### src/rtl/riscv_pkg.sv
// Shared RV32I definitions for the front end: opcode constants, NOP encoding,
// fetch FSM state encoding and instruction field helpers.
package riscv_pkg;

   localparam logic [6:0] OPCODE_R      = 7'b0110011;
   localparam logic [6:0] OPCODE_I_ALU  = 7'b0010011;
   localparam logic [6:0] OPCODE_LOAD   = 7'b0000011;
   localparam logic [6:0] OPCODE_STORE  = 7'b0100011;
   localparam logic [6:0] OPCODE_BRANCH = 7'b1100011;

   localparam logic [31:0] NOP_INSTR = 32'h0000_0013;

   typedef enum logic {
      FETCH = 1'b0,
      WAIT  = 1'b1
   } fetch_state_e;

   function automatic logic [6:0] instr_opcode(input logic [31:0] instr);
      return instr[6:0];
   endfunction

   function automatic logic [2:0] instr_funct3(input logic [31:0] instr);
      return instr[14:12];
   endfunction

endpackage

### src/rtl/fetch_unit_if.sv
// Bus bundle around the fetch stage: imem request/response, branch redirect
// and the decode-facing output slot. master = fetch unit, slave = environment.
interface fetch_unit_if;

   logic        imem_req_valid;
   logic        imem_req_ready;
   logic [31:0] imem_req_addr;
   logic        imem_resp_valid;
   logic [31:0] imem_resp_data;
   logic        redirect_valid;
   logic [31:0] redirect_pc;
   logic        if_valid;
   logic        if_ready;
   logic [31:0] if_pc;
   logic [31:0] if_instr;
   logic [6:0]  if_opcode;
   logic [2:0]  if_funct3;

   modport master (
      output imem_req_valid, imem_req_addr,
      input  imem_req_ready, imem_resp_valid, imem_resp_data,
      input  redirect_valid, redirect_pc,
      output if_valid, if_pc, if_instr, if_opcode, if_funct3,
      input  if_ready
   );

   modport slave (
      input  imem_req_valid, imem_req_addr,
      output imem_req_ready, imem_resp_valid, imem_resp_data,
      output redirect_valid, redirect_pc,
      input  if_valid, if_pc, if_instr, if_opcode, if_funct3,
      output if_ready
   );

endinterface

### src/rtl/fetch_unit_out_slot.sv
// One-entry valid/ready holding register between fetch and decode.
// Flush wins over load and over a consume.
module fetch_out_slot (
   input  logic        clk,
   input  logic        rst_n,
   input  logic        i_flush,
   input  logic        i_load,
   input  logic [31:0] i_pc,
   input  logic [31:0] i_instr,
   input  logic        i_ready,
   output logic        o_valid,
   output logic [31:0] o_pc,
   output logic [31:0] o_instr
);

   logic        r_valid;
   logic [31:0] r_pc;
   logic [31:0] r_instr;

   always_ff @(posedge clk) begin
      if (!rst_n) begin
         r_valid <= 1'b0;
         r_pc    <= 32'h0;
         r_instr <= 32'h0;
      end else if (i_flush) begin
         r_valid <= 1'b0;
      end else if (i_load) begin
         r_valid <= 1'b1;
         r_pc    <= i_pc;
         r_instr <= i_instr;
      end else if (r_valid && i_ready) begin
         r_valid <= 1'b0;
      end
   end

   assign o_valid = r_valid;
   assign o_pc    = r_pc;
   assign o_instr = r_instr;

endmodule

### src/rtl/fetch_unit.sv
// Instruction fetch stage: PC register, single-outstanding imem request FSM,
// redirect squash with stale-response drop, and the decode output slot.
module fetch_unit
   import riscv_pkg::*;
#(
   parameter logic [31:0] RESET_PC = 32'h0000_0000,
   parameter logic [31:0] PC_STEP  = 32'd4
) (
   input  logic         clk,
   input  logic         rst_n,
   fetch_unit_if.master bus
);

   fetch_state_e r_state;
   fetch_state_e w_state_nxt;
   logic [31:0]  r_pc;
   logic [31:0]  w_pc_nxt;
   logic         r_drop;
   logic         w_drop_nxt;
   logic         w_load;
   logic         w_req_valid;
   logic         w_slot_free;
   logic         w_if_valid;
   logic [31:0]  w_if_pc;
   logic [31:0]  w_if_instr;
   logic [1:0]   w_unused_redirect_lsb;

   assign w_unused_redirect_lsb = bus.redirect_pc[1:0];
   assign w_slot_free           = ~w_if_valid | bus.if_ready;

   always_ff @(posedge clk) begin
      if (!rst_n) begin
         r_state <= FETCH;
         r_pc    <= RESET_PC;
         r_drop  <= 1'b0;
      end else begin
         r_state <= w_state_nxt;
         r_pc    <= w_pc_nxt;
         r_drop  <= w_drop_nxt;
      end
   end

   // Redirect overrides everything; a redirect in WAIT either swallows a
   // coincident response or arms drop for the one still in flight.
   always_comb begin
      w_state_nxt = r_state;
      w_pc_nxt    = r_pc;
      w_drop_nxt  = r_drop;
      w_load      = 1'b0;
      w_req_valid = 1'b0;
      if (bus.redirect_valid) begin
         w_pc_nxt = {bus.redirect_pc[31:2], 2'b00};
         if (r_state == WAIT) begin
            if (bus.imem_resp_valid) begin
               w_state_nxt = FETCH;
               w_drop_nxt  = 1'b0;
            end else begin
               w_drop_nxt  = 1'b1;
            end
         end
      end else begin
         case (r_state)
            FETCH: begin
               w_req_valid = rst_n & w_slot_free;
               if (w_req_valid && bus.imem_req_ready) w_state_nxt = WAIT;
            end
            WAIT: begin
               if (bus.imem_resp_valid) begin
                  w_state_nxt = FETCH;
                  w_drop_nxt  = 1'b0;
                  if (!r_drop) begin
                     w_load   = 1'b1;
                     w_pc_nxt = r_pc + PC_STEP;
                  end
               end
            end
            default: w_state_nxt = FETCH;
         endcase
      end
   end

   assign bus.imem_req_valid = w_req_valid;
   assign bus.imem_req_addr  = r_pc;

   fetch_out_slot u_slot (
      .clk     (clk),
      .rst_n   (rst_n),
      .i_flush (bus.redirect_valid),
      .i_load  (w_load),
      .i_pc    (r_pc),
      .i_instr (bus.imem_resp_data),
      .i_ready (bus.if_ready),
      .o_valid (w_if_valid),
      .o_pc    (w_if_pc),
      .o_instr (w_if_instr)
   );

   assign bus.if_valid  = w_if_valid;
   assign bus.if_pc     = w_if_pc;
   assign bus.if_instr  = w_if_instr;
   assign bus.if_opcode = instr_opcode(w_if_instr);
   assign bus.if_funct3 = instr_funct3(w_if_instr);

endmodule
### src/flat_wrapper.sv
// flat-port wrapper written by rule: the top's interface ports become plain ports
module fetch_unit_flat import riscv_pkg::*;
#(
   parameter logic [31:0] RESET_PC = 32'h0000_0000,
   parameter logic [31:0] PC_STEP  = 32'd4
)
  (clk, rst_n, bus_imem_req_valid, bus_imem_req_addr, bus_imem_req_ready, bus_imem_resp_valid, bus_imem_resp_data, bus_redirect_valid, bus_redirect_pc, bus_if_valid, bus_if_pc, bus_if_instr, bus_if_opcode, bus_if_funct3, bus_if_ready);
  fetch_unit_if bus_i ();
  input  logic clk;
  input  logic rst_n;
  output wire logic [$bits(bus_i.imem_req_valid)-1:0] bus_imem_req_valid;
  output wire logic [$bits(bus_i.imem_req_addr)-1:0] bus_imem_req_addr;
  input wire logic [$bits(bus_i.imem_req_ready)-1:0] bus_imem_req_ready;
  input wire logic [$bits(bus_i.imem_resp_valid)-1:0] bus_imem_resp_valid;
  input wire logic [$bits(bus_i.imem_resp_data)-1:0] bus_imem_resp_data;
  input wire logic [$bits(bus_i.redirect_valid)-1:0] bus_redirect_valid;
  input wire logic [$bits(bus_i.redirect_pc)-1:0] bus_redirect_pc;
  output wire logic [$bits(bus_i.if_valid)-1:0] bus_if_valid;
  output wire logic [$bits(bus_i.if_pc)-1:0] bus_if_pc;
  output wire logic [$bits(bus_i.if_instr)-1:0] bus_if_instr;
  output wire logic [$bits(bus_i.if_opcode)-1:0] bus_if_opcode;
  output wire logic [$bits(bus_i.if_funct3)-1:0] bus_if_funct3;
  input wire logic [$bits(bus_i.if_ready)-1:0] bus_if_ready;
  assign bus_imem_req_valid = bus_i.imem_req_valid;
  assign bus_imem_req_addr = bus_i.imem_req_addr;
  assign bus_i.imem_req_ready = bus_imem_req_ready;
  assign bus_i.imem_resp_valid = bus_imem_resp_valid;
  assign bus_i.imem_resp_data = bus_imem_resp_data;
  assign bus_i.redirect_valid = bus_redirect_valid;
  assign bus_i.redirect_pc = bus_redirect_pc;
  assign bus_if_valid = bus_i.if_valid;
  assign bus_if_pc = bus_i.if_pc;
  assign bus_if_instr = bus_i.if_instr;
  assign bus_if_opcode = bus_i.if_opcode;
  assign bus_if_funct3 = bus_i.if_funct3;
  assign bus_i.if_ready = bus_if_ready;
  fetch_unit #(.RESET_PC(RESET_PC), .PC_STEP(PC_STEP)) u_core (.clk(clk), .rst_n(rst_n), .bus(bus_i));
endmodule
### config.mk
export PLATFORM = ihp-sg13g2
export DESIGN_NAME = fetch_unit_flat
export DESIGN_NICKNAME = d
export VERILOG_FILES = /design/src/rtl/riscv_pkg.sv /design/src/rtl/fetch_unit_if.sv /design/src/rtl/fetch_unit_out_slot.sv /design/src/rtl/fetch_unit.sv /design/src/flat_wrapper.sv
export SDC_FILE = /design/constraint.sdc
export NUM_CORES = 1
export LEC_CHECK = 0
export BUFFER_PORTS_ARGS = -buffer_cell sg13g2_buf_2
export CAP_MARGIN = 10
export CELL_PAD_IN_SITES_DETAIL_PLACEMENT = 0
export CELL_PAD_IN_SITES_GLOBAL_PLACEMENT = 1
export CORE_UTILIZATION = 37
export DETAILED_ROUTE_END_ITERATION = 12
export GPL_TIMING_DRIVEN = 0
export PLACE_DENSITY = 0.85
export SLEW_MARGIN = 40
export SYNTH_ARGS = -nofsm -noshare
export SYNTH_HDL_FRONTEND = slang
export SYNTH_SLANG_ARGS = --single-unit
### constraint.sdc
create_clock -name clk -period 1.2 [get_ports clk]
set_input_delay 0.12 -clock clk [delete_from_list [all_inputs] [get_ports clk]]
set_output_delay 0.12 -clock clk [all_outputs]
set_load 0.02 [all_outputs]
### Yosys cells after proc, flatten, opt, wreduce, memory -nomap -nowiden

Index checks and enable logic that the tools add are counted.

| storage, ports and cells | value |
|---|---|
| output and inout bits | 108 |
| input port bits | 70 |
| word-level logic and storage cells | 47 |
| bits in registers | 99 |
| bits in latches | 0 |
| memories | 0 |
| bits in writable memories | 0 |
| bits in read-only memories | 0 |

| operators by class | value |
|---|---|
| muxes and demuxes | 21 |
| shifts and indexed selects | 0 |
| add/subtract/negate cells | 1 |
| bitwise logic cells | 7 |
| equality and inequality tests | 1 |
| reduce and logical (&&, ||, !) cells | 10 |
| div/mod/pow operators | 0 |
| magnitude comparators | 0 |
| $mul | 0 |

Operators with widths:

| kind | count |
|---|---|
| 32-bit two-way mux | 4 |
| 32-bit by 3-bit adder with 32-bit output (second input constant) | 1 |
| 1-bit two-way mux | 16 |
| 3-bit AND reduction | 2 |
| 2-bit nonzero test | 3 |
| 1-bit inverter | 5 |
| 2-bit AND reduction | 2 |
| 1-bit logical AND | 2 |
| 2-bit inequality test (second input constant) | 1 |
| 1-bit one-hot mux with 2 select lines | 1 |
| 2-bit OR reduction | 1 |
| 1-bit AND | 1 |
| 1-bit OR | 1 |

### Longest topological paths before layout

Gate-level depths: netlist of the first run.

| logic depth | value |
|---|---|
| word-level depth | 7 |
| gate-level depth with buffers | 7 |
| gate-level depth less buffers | 5 |

### Hierarchy

Synthesis of the first run repeated with hierarchy kept, for this count alone.

| second synthesis, totals | value |
|---|---|
| cells, all modules | 514 |
| area, all modules | 9609.0 um2 |

By module, submodules not included:

| module | times used | cells each | area each (um2) | seq. area each (um2) |
|---|---|---|---|---|
| fetch_out_slot | 1 | 285 | 6101.8 | 3184.3 |
| fetch_unit | 1 | 229 | 3507.2 | 1567.6 |

### Worst setup path after synthesis of the first run

No wires, ideal clock.

| path | value |
|---|---|
| path type | register to register |
| start point | reg u_core.r_pc[5] (netlist: u_core.bus.imem_req_addr[5]) |
| end point | reg u_core.r_pc[30] (netlist: u_core.bus.imem_req_addr[30]) |
| cell stages (with the launch flop) | 6 |
| path slack | -17 ps |
| setup time | 122 ps |
| data required time | 1078 ps |
| period minus slack after synthesis | 1217 ps |
| data arrival time | 1095 ps |
| buffers on the path | 0 |
| path through | dfrbpq_1 > nand4_1 > nor4_2 > nand4_1 > xor2_1 > a21oi_2 |

| on the way | value |
|---|---|
| cells in the longest elaborated chain, start to end | 5 |

RTL lines:

| element | line | source |
|---|---|---|
| start: declaration | fetch_unit.sv:16 | `logic [31:0] r_pc;` |
| start signal: assignment | fetch_unit.sv:38 | `r_pc <= w_pc_nxt;` |
| 32-bit by 3-bit adder with 32-bit output | fetch_unit.sv:73 | `w_pc_nxt = r_pc + PC_STEP;` |
| 32-bit two-way mux | fetch_unit.sv:71 | `if (!r_drop) begin` |
| 32-bit two-way mux | fetch_unit.sv:68 | `if (bus.imem_resp_valid) begin` |
| 32-bit two-way mux | fetch_unit.sv:62 | `case (r_state)` |
| 32-bit two-way mux | fetch_unit.sv:51 | `if (bus.redirect_valid) begin` |

Every way passes these cells. The select of a mux whose other input is x is not followed.
A chain may end at the register's enable or synchronous reset.

### Final worst setup path of the first run

| path | value |
|---|---|
| start point | reg u_core.r_pc[7] (netlist: u_core.bus.imem_req_addr[7]) |
| end point | reg u_core.r_pc[20] (netlist: u_core.bus.imem_req_addr[20]) |

The elaborated chain is that of the path after synthesis.

==> reports/results.tsv, run 1 <==
metric	value	unit
status	complete, but fails checks	
failing checks	max-fanout violations, negative setup slack	
Starting Density	37.98	%
Die ar.	34510	µm²
DP Area	10830	µm²
CP Data Required Time	1.36	ns
clk_skew	0.003237	ns
via/cell ratio	5.000	
top cells by area, synth	dfrbpq_1 (55%), mux2_1 (13%), and2_1 (7.8%)	
H-tree levels	4	
number of global-route vias before repair	4141	
reg2reg start	u_core.bus.imem_req_addr[7]$_SDFFE_PN0P_	
CTS tree	done	
crit-path max FO	8	
Slew Limit Fails	0	
multi-input logic area	3373	µm²
critical path class	reg2reg	
global-route wire length before repair	30770	µm
Fillers	1258	
register area	4688	µm²
GRT overflow	0	
combinational power share	5.9	%
sequential cell area fraction in the yosys report	55.33	%
FF-to-FF path depth	7	
largest area contributor in the netlist	dfrbpq_1	
Slew @ Worst Pin	0.1991	ns
minimum clock period	1.211	ns
Final HPWL DP	16800	µm
Clock Path Buffers	2	
net switching power figure	1.328	mW
pwr dens	661.1	nW/µm²
DR iter-0 viols	213	
Core Area	22150	µm²
TritonCTS buffer count	17	
P_int	6.728	mW
Fmax	0.8255	GHz
maxcap violations	0	
Startpoint Class	register	
antenna viol nets, final	0	
GR Util All Layers	8.069	%
most common cell after layout, fill and taps aside	buf_2	
Syn Inst Count	427	
fin crit share	100.9	%
CP arrival	1.38	ns
Ys Warns	1	
R2R Path End	u_core.bus.imem_req_addr[20]$_SDFFE_PN0P_	
Reg power frac	55.2	%
max-fanout violation count	1	
antenna cells	0	
die height	185.8	µm
antenna violations before repair	0	
syn_area_per_cell	19.70	µm²
commonest cells after routing, fill and taps aside	buf_2 (178), tiehi (95), buf_1 (83), dfrbpq_1 (76), and2_1 (72)	
Die Wd	185.8	µm
hold endpoint	u_core.bus.imem_req_addr[15]$_SDFFE_PN0P_	
Sink Count	95	
Metal4 WL post-DR	462	µm
DR WL Metal3	8427	µm
Leak Pwr	700.0	nW
routed len/inst	26.66	µm
Worst-Skew Late Latency	0.29	ns
Peak VDD IR	35210	µV
routed length on Metal2	11820	µm
Final Net Count	834	
Max-slew headroom	92.06	%
pin count of the biggest net entering global routing	17	
Post-Route WL	20710	µm
root buffer cell	buf_8	
slack of the critical path	-0.01139	ns
# port buffers	169	
io pins	178	
Hold Crit Class	in2reg	
Post-Syn Area	8412	µm²
Pwr Total	8.057	mW
drt first pass iters	4	
final instance area	12190	µm²
RSZ-0062 raised after global routing	true	
sw frac	16.48	%
top cell type's share of synthesized area	55.33	%
Worst Hold Depth	3	
Site Rows	39	
Taps Inserted	0	
Yosys cell types	30	
Fin. Hold Viols	0	
# DRC	0	
worst hold start	bus_redirect_pc[15]	
FF+latch count, synth	95	
FF-to-FF setup slack	-0.01	ns
Setup crit end kind	register	
Vias	3885	
share of cells above drive strength 1	31.79	%
Synth-to-Final Area Change	44.89	%
routability congestion estimate	0.5455	
clock network power share	38.9	%
final setup vio count	1	
Worst-path clk slew	0.03	ns
## synth_stat cells, drive strengths merged
cell type  count
nand2         13
nand4         12
tielo          1
nand3         14
a21oi         27
dfrbpq        95
nor2           7
inv            3
xor2          23
buf           45
nand3b         1
nor4           3
xnor2          7
and2          72
nand2b         4
and3           2
and4           1
nor3           2
o21ai         30
a22oi          1
tiehi          1
mux2          62
nor2b          1
## per-layer routing
metal / GRT usage [%] / part of all wire (%) / up-vias
Metal2: 21.11 / 57 / 1704
Metal1: - / - / 2111
Metal3: 11.89 / 41 / 70
Metal4: 0.2865 / 2.2 / 0
Metal5: 0 / 0 / -
## flip-flops by register name (all words and copies together), names as in the netlist
name and cells:
u_core.u_slot.o_pc 30, u_core.bus.imem_req_addr 30, u_core.u_slot.o_instr 32, u_core.u_slot.o_valid 1, u_core.r_drop 1, u_core.r_state 1
## cell families (layout without fill, tap and decap cells)
group | count (synthesis) | in the layout | synth area share (%)
other cells | 2 | 99 | 0.1726
buf+inv | 48 | 301 | 4.832
mux | 62 | 62 | 13.40
xor+xnor | 30 | 30 | 5.177
flops | 95 | 95 | 55.33
compound gates | 58 | 58 | 6.341
simple gates | 132 | 132 | 14.75
## stage by stage
step | std cells | utilization, % | hold WS [ns] | TNS, ns | setup WS [ns]
2_1_floorplan | 524 | - | 0.2255 | 0 | 0.006328
3_3_place_gp | 693 | 48.11 | 0.2849 | -11.74 | -0.2245
3_5_place_dp | 717 | 48.90 | 0.2993 | -23.77 | -0.4266
4_1_cts | 769 | 54.37 | 0.004428 | -0.2272 | -0.06053
5_1_grt | 777 | 55.03 | 0.009513 | -1.121 | -0.1105
6_report | 777 | 55.03 | 0.02426 | -0.01139 | -0.01139
## area by class of cell
| type | count | area share (%) |
|---|---|---|
| sequential | 95 | 38.47 |
| multi-input combinational | 282 | 27.68 |
| timing repair buffer | 222 | 17.30 |
| clock buffer | 31 | 6.982 |
| tie | 99 | 5.896 |
| buffer | 44 | 3.484 |
| inverter | 3 | 0.1489 |
| clock inverter | 1 | 0.04466 |
## repair_timing
action,CTS,global route
resized for setup,40,18
setup buffers,21,9
pin swaps,16,14
hold buffers,1,0
hold endpoints to repair,1,0
setup endpoints to repair,82,70
## power groups by stage
stage / Combinational [mW] / Clock (mW) / Sequential, mW
floorplan: 0.197 / 0 / 4.51
finish: 0.474 / 3.13 / 4.45
global placement: 0.420 / 0 / 4.48
detailed placement: 0.441 / 0 / 4.48
CTS: 0.463 / 3.20 / 4.45
global route: 0.524 / 3.32 / 4.46
## critical path: stages (launching register included)
cell	delay, ns
dfrbpq_2	0.20
nand4_1	0.14
nor4_2	0.22
buf_8	0.13
buf_16	0.07
nand3_1	0.09
xor2_1	0.13
a21oi_1	0.09
## how the worst max path moves through the flow
stage / from / endpoint / slack, ns / cells after the start
after floorplan: u_core.bus.imem_req_addr[21]$_SDFFE_PN0P_ / u_core.bus.imem_req_addr[27]$_SDFFE_PN0P_ / 0.006 / 5
after global placement: u_core.bus.imem_req_addr[21]$_SDFFE_PN0P_ / u_core.bus.imem_req_addr[31]$_SDFFE_PN0P_ / -0.22 / 5
after detailed placement: u_core.r_state$_SDFF_PN0_ / u_core.bus.imem_req_addr[20]$_SDFFE_PN0P_ / -0.43 / 8
after CTS: u_core.bus.imem_req_addr[5]$_SDFFE_PN0P_ / u_core.bus.imem_req_addr[22]$_SDFFE_PN0P_ / -0.06 / 6
after global routing: u_core.bus.imem_req_addr[7]$_SDFFE_PN0P_ / u_core.bus.imem_req_addr[20]$_SDFFE_PN0P_ / -0.11 / 7
final: u_core.bus.imem_req_addr[7]$_SDFFE_PN0P_ / u_core.bus.imem_req_addr[20]$_SDFFE_PN0P_ / -0.01 / 7
Note: power is estimated with default switching activity, not from simulation.
==> run 2, diff against run 1 <==
--- a/config.mk
+++ b/config.mk
@@ -5,14 +5,14 @@
 export SDC_FILE = /design/constraint.sdc
 export NUM_CORES = 1
 export LEC_CHECK = 0
-export BUFFER_PORTS_ARGS = -buffer_cell sg13g2_buf_2
+export BUFFER_PORTS_ARGS = -buffer_cell sg13g2_buf_1
 export CAP_MARGIN = 10
 export CELL_PAD_IN_SITES_DETAIL_PLACEMENT = 0
 export CELL_PAD_IN_SITES_GLOBAL_PLACEMENT = 1
-export CORE_UTILIZATION = 37
+export CORE_UTILIZATION = 25
 export DETAILED_ROUTE_END_ITERATION = 12
 export GPL_TIMING_DRIVEN = 0
-export PLACE_DENSITY = 0.85
+export PLACE_DENSITY = 0.62
 export SLEW_MARGIN = 40
 export SYNTH_ARGS = -nofsm -noshare
 export SYNTH_HDL_FRONTEND = slang
==> run 2 against run 1 <==
Against the previous run:
- the run still ends with max-fanout violations, negative setup slack unresolved
- cell area fell by 0.88%
- flip-flop and latch count is the same
- count of clock-buffer cells in the layout did not move
- global-route usage is 1.9 points lower
- clock power increased by 1%
- worst setup slack got worse by 0.037 ns
- power increased by 0.30%
- die area is 38% higher
==> reports/results.tsv, run 2 (synthesis gave the netlist of run 1 again) <==
metric	value	unit	change
number of global-route vias before repair	4177		+0.87%
H-tree levels	4		unchanged
routed length on Metal2	11860	µm	+0.34%
CTS tree	done		
register area	4696	µm²	+0.15%
CP max stage delay	0.22	ns	about the same
CP Data Required Time	1.37	ns	about the same
Final HPWL DP	17030	µm	+1.4%
GRT overflow	0		unchanged
Clock Path Buffers	2		unchanged
clk_skew	0.003368	ns	+0.0001311 ns
Die ar.	47710	µm²	+38%
Startpoint Class	register		
Core Area	33180	µm²	+50%
DR WL Metal3	9634	µm	+14%
global-route wire length before repair	32460	µm	+5.5%
via/cell ratio	4.791		-4.2%
Die Wd	218.4	µm	+18%
minimum clock period	1.249	ns	+0.03739 ns
Site Rows	48		+23%
Worst path slowest cell	nor4_2		
# DRC	0		unchanged
drt first pass iters	3		-1
antenna viol nets, final	0		unchanged
io pins	178		unchanged
pin count of the biggest net entering global routing	17		unchanged
routed len/inst	27.27	µm	+2.3%
antenna violations before repair	0		unchanged
TritonCTS buffer count	17		unchanged
Hold Crit Class	in2reg		
Fillers	2191		+74%
Worst-path clk slew	0.03	ns	about the same
Post-Route WL	21520	µm	+3.9%
Pwr Total	8.081	mW	+0.30%
most common cell after layout, fill and taps aside	buf_1		
Synth-to-Final Area Change	43.62	%	
Sink Count	95		unchanged
max-fanout violation count	1		unchanged
root buffer cell	buf_8		
fin crit share	104.1	%	+3.1 points
share of cells above drive strength 1	10.77	%	-21 points
Vias	3780		-2.7%
commonest cells after routing, fill and taps aside	buf_1 (254), tiehi (95), and2_1 (72), dfrbpq_1 (72), mux2_1 (61)		
Slew @ Worst Pin	0.2258	ns	+0.02667 ns
hold slack	0.02352	ns	-0.0007476 ns
max FFs per register	32		unchanged
routability congestion estimate	0.5226		-4.2%
Setup crit end kind	register		
Fmax	0.8008	GHz	-3.0%
Fin. Hold Viols	0		unchanged
final setup vio count	6		+5
status	complete, but fails checks		
Peak VDD IR	8584	µV	-76%
maxcap violations	0		unchanged
DR iter-0 viols	136		-36%
Taps Inserted	0		unchanged
worst path cell trace	nand4_1, nor4_2, buf_4, buf_1, nand2_1, xor2_1, a21oi_1		
slack of the critical path	-0.04879	ns	-0.03739 ns
Worst-Skew Late Latency	0.30	ns	about the same
Final Net Count	846		+1.4%
pwr dens	669.0	nW/µm²	+1.2%
multi-input logic area	3375	µm²	about the same
Max-slew headroom	91.00	%	-1.1 points
Leak Pwr	1372	nW	+96%
antenna cells	0		unchanged
Starting Density	25.35	%	-13 points
die height	218.4	µm	+18%
critical path class	reg2reg		
TNS Setup	-0.1441	ns	-0.1328 ns
# port buffers	169		unchanged
Metal4 WL post-DR	19	µm	-96%
Slew Limit Fails	0		unchanged
failing checks	max-fanout violations, negative setup slack		
RSZ-0062 raised after global routing	true		
crit-path max FO	8		unchanged
GR Util All Layers	6.207	%	-1.9 points
CP arrival	1.42	ns	+0.04 ns
[run 2: changes by cell type in the layout (fill, tap and decap cells not counted)]
cell / previous run / this run
buf_1: 83 / 254
buf_2: 178 / 9
dlygate4sd3_1: 1 / 8
dfrbpq_1: 76 / 72
dfrbpq_2: 19 / 23
a21oi_1: 24 / 26
a21oi_2: 3 / 1
buf_8: 13 / 15
buf_4: 5 / 6
nand2b_1: 4 / 3
nand2b_2: 0 / 1
nor3_1: 1 / 0
nor3_2: 1 / 2
[run 2: repair_timing]
action | in CTS | in global routing
setup endpoints to repair | 84 | 72
setup buffers | 27 | 9
endpoints found under the hold margin | 8 | 0
gates resized for setup | 38 | 28
hold buffers | 8 | 0
pin swaps | 16 | 21
[run 2: stage by stage]
stage	area (µm²)	util (%)	instances	setup slack, ns
2_1_floorplan	9123	-	524	0.006328
3_5_place_dp	10520	31.71	717	-0.4784
5_1_grt	12080	36.41	789	-0.1685
4_1_cts	11930	35.96	784	-0.06161
6_report	12080	36.41	789	-0.04879
3_3_place_gp	10350	31.19	693	-0.3263
[run 2: layer usage]
metal / global-route usage, % / part of all wire (%) / up-vias
Metal4: 0 / 0.088 / 0
Metal1: - / - / 2125
Metal3: 9.913 / 45 / 4
Metal5: 0 / 0 / -
Metal2: 15.49 / 55 / 1651
[run 2: power by group]
| group | total (mW) | internal, mW | switching [mW] |
|---|---|---|---|
| registers | 4.45 | 4.39 | 0.0580 |
| clock network | 3.17 | 2.13 | 1.04 |
| logic | 0.461 | 0.191 | 0.270 |
| total | 8.08 | 6.71 | 1.37 |
[run 2: cell type report]
type                       count  area share [%]
clock buffer                  31           7.044
multi-input combinational    282           27.94
inverter                       3          0.1502
sequential                    95           38.87
timing repair buffer         233           16.25
buffer                        45           3.755
clock inverter                 1         0.04506
tie                           99           5.948
[run 2: path summary, 6_finish.rpt]
path	from	end	slack (ns)	depth (start not counted)
setup reg to reg	u_core.bus.imem_req_addr[3]$_SDFFE_PN0P_	u_core.bus.imem_req_addr[24]$_SDFFE_PN0P_	-0.05	7
setup / recovery	u_core.bus.imem_req_addr[3]$_SDFFE_PN0P_	u_core.bus.imem_req_addr[24]$_SDFFE_PN0P_	-0.05	7
hold / removal	bus_redirect_pc[26]	u_core.bus.imem_req_addr[26]$_SDFFE_PN0P_	0.02	3
hold reg to reg	u_core.r_drop$_SDFFE_PN0P_	u_core.r_drop$_SDFFE_PN0P_	0.30	2
[run 2: worst max-delay path, delay by kind of cell, from the launching register on]
| kind | cells | cell delay [ns] |
|---|---|---|
| DFF | 1 | 0.20 |
| AOI/OAI and AO/OA | 1 | 0.08 |
| xor gates and xnor gates | 1 | 0.10 |
| buffers and inverters | 2 | 0.26 |
| and+or+nand+nor | 3 | 0.46 |
==> run 3, diff against run 2 <==
--- a/config.mk
+++ b/config.mk
@@ -9,6 +9,7 @@
 export CAP_MARGIN = 10
 export CELL_PAD_IN_SITES_DETAIL_PLACEMENT = 0
 export CELL_PAD_IN_SITES_GLOBAL_PLACEMENT = 1
+export CORE_ASPECT_RATIO = 1.4
 export CORE_UTILIZATION = 25
 export DETAILED_ROUTE_END_ITERATION = 12
 export GPL_TIMING_DRIVEN = 0
==> run 3 against run 2 <==
Against the previous run:
- critical path depth is 1 higher
- cell area is 1.5% higher
- the flow still finishes with violations (max-fanout violations, negative setup slack)
- critical endpoint is now u_core.bus.imem_req_addr[21]$_SDFFE_PN0P_
- non-clock buffer count is 13 higher
==> reports/results.tsv, run 3 (synthesis gave the netlist of run 1 again) <==
metric	value	unit	change
sw frac	16.61	%	-0.29 points
commonest cells after routing, fill and taps aside	buf_1 (260), tiehi (95), dfrbpq_1 (74), and2_1 (72), mux2_1 (61)		
Worst-Skew Late Latency	0.31	ns	about the same
io pins	178		unchanged
Synth-to-Final Area Change	45.71	%	
H-tree levels	4		unchanged
TritonCTS buffer count	17		unchanged
minimum clock period	1.217	ns	-0.03175 ns
Startpoint Class	register		
number of global-route vias before repair	3960		-5.2%
Slew @ Worst Pin	0.2356	ns	+0.009834 ns
slack of the critical path	-0.01704	ns	+0.03175 ns
gr busiest metal	Metal2		
final instance area	12260	µm²	+1.5%
routed len/inst	27.13	µm	-0.52%
root buffer cell	buf_8		
P_int	6.728	mW	+0.21%
FF-to-FF setup slack	-0.02	ns	+0.03 ns
most common cell after layout, fill and taps aside	buf_1		
routing usage on Metal4	0	%	unchanged
# port buffers	169		unchanged
Fmax	0.8217	GHz	+2.6%
antenna violations before repair	0		unchanged
Core Area	33300	µm²	+0.36%
clock network power share	39.0	%	-0.2 points
Slew Limit Fails	0		unchanged
drt first pass iters	4		+1
Placed Cells	717		unchanged
Leak Pwr	1379	nW	+0.57%
via/cell ratio	4.728		-1.3%
Fin. Hold Viols	0		unchanged
DP Area	10520	µm²	unchanged
maxcap violations	0		unchanged
critical path class	reg2reg		
Hold Crit Class	in2reg		
final setup vio count	1		-5
Starting Density	25.26	%	-0.091 points
Vias	3792		+0.32%
Die Wd	190.0	µm	-13%
Setup crit end kind	register		
clk_skew	0.01358	ns	+0.01021 ns
antenna viol nets, final	0		unchanged
pwr dens	658.4	nW/µm²	-1.6%
GR Util All Layers	6.093	%	-0.11 points
crit-path max FO	8		unchanged
max-fanout violation count	1		unchanged
multi-input logic area	3377	µm²	about the same
CP Data Required Time	1.38	ns	about the same
failing checks	max-fanout violations, negative setup slack		
CTS tree	done		
Reg power frac	55.1	%	about the same
Site Rows	57		+19%
share of cells above drive strength 1	10.35	%	-0.42 points
routability congestion estimate	0.5331		+2.0%
pin count of the biggest net entering global routing	17		unchanged
Sink Count	95		unchanged
Worst-path clk slew	0.03	ns	about the same
Post-Route WL	21760	µm	+1.1%
global-route wire length before repair	31150	µm	-4.1%
CP arrival	1.40	ns	-0.02 ns
fin cells	802		+1.6%
Fillers	2163		-1.3%
combinational power share	5.9	%	+0.2 points
Clock Path Buffers	2		unchanged
antenna cells	0		unchanged
Die ar.	47890	µm²	+0.38%
fin crit share	101.4	%	-2.6 points
Peak VDD IR	16800	µV	+96%
die height	252.0	µm	+15%
net switching power figure	1.340	mW	-1.9%
status	complete, but fails checks		
GRT Metal2 Usage	15.80	%	+0.31 points
# DRC	0		unchanged
max FFs per register	32		unchanged
Taps Inserted	0		unchanged
Final Net Count	859		+1.5%
RSZ-0062 raised after global routing	true		
GRT overflow	0		unchanged
DR iter-0 viols	121		-11%
Metal3 usage	9.220	%	-0.69 points
register area	4692	µm²	about the same
Final HPWL DP	17420	µm	+2.3%
Max-slew headroom	90.60	%	-0.39 points
-- run 3: changes by cell type in the layout (fill, tap and decap cells not counted), sizes merged --
cell	delta
buf	+6
dlygate4sd3	+7
-- run 3: power groups by stage --
stage | logic (mW) | registers [mW] | clock network [mW]
after floorplan | 0.197 | 4.51 | 0
after global placement | 0.390 | 4.49 | 0
after detailed placement | 0.409 | 4.49 | 0
after CTS | 0.457 | 4.45 | 3.23
after global routing | 0.536 | 4.45 | 3.41
final | 0.479 | 4.45 | 3.14
-- run 3: final timing paths --
path | start | endpoint | cells past startpoint
setup reg to reg | u_core.bus.imem_req_addr[8]$_SDFFE_PN0P_ | u_core.bus.imem_req_addr[21]$_SDFFE_PN0P_ | 8
hold reg to reg | u_core.r_drop$_SDFFE_PN0P_ | u_core.r_drop$_SDFFE_PN0P_ | 2
hold / removal | bus_redirect_pc[27] | u_core.bus.imem_req_addr[27]$_SDFFE_PN0P_ | 3
setup / recovery | u_core.bus.imem_req_addr[8]$_SDFFE_PN0P_ | u_core.bus.imem_req_addr[21]$_SDFFE_PN0P_ | 8
-- run 3: repair_timing --
action | CTS | global route
hold endpoints to repair | 10 | 5
gates resized for setup | 47 | 19
endpoints found under the setup margin | 83 | 71
pin swaps | 18 | 17
setup buffers | 27 | 14
hold buffers | 10 | 5
-- run 3: worst max-delay path, cell delays in order (launching register included) --
cell,delay [ns]
dfrbpq_2,0.20
nand4_1,0.14
nor4_2,0.16
buf_2,0.13
buf_8,0.08
buf_16,0.07
nand3_1,0.10
xor2_1,0.13
a21oi_1,0.09
-- run 3: metal layers --
metal	wire [µm]	vias up	share of wire (%)
Metal2	12430	1622	57
Metal4	50	0	0.23
Metal1	-	2159	-
Metal3	9273	11	43
Metal5	0	-	0
-- run 3: metrics by stage --
stage          utilization (%)  hold slack (ns)  setup slack [ns]  setup TNS (ns)  power [mW]
2_1_floorplan                -           0.2255          0.006328               0       4.705
3_3_place_gp             31.08           0.2919           -0.2734          -18.74       4.879
3_5_place_dp             31.60           0.3031           -0.4915          -27.56       4.897
4_1_cts                  36.00       0.00002248          -0.02828        -0.06773       8.137
5_1_grt                  36.80         -0.03145           -0.1260          -1.415       8.396
6_report                 36.80          0.01864          -0.01704        -0.01704       8.069
-- run 3: cell type report --
type / count / area share [%]
Buffer: 44 / 3.553
Clock buffer: 31 / 6.943
Clock inverter: 1 / 0.04441
Inverter: 3 / 0.1480
Multi-Input combinational cell: 282 / 27.55
Sequential cell: 95 / 38.28
Tie cell: 99 / 5.862
Timing Repair Buffer: 247 / 17.62
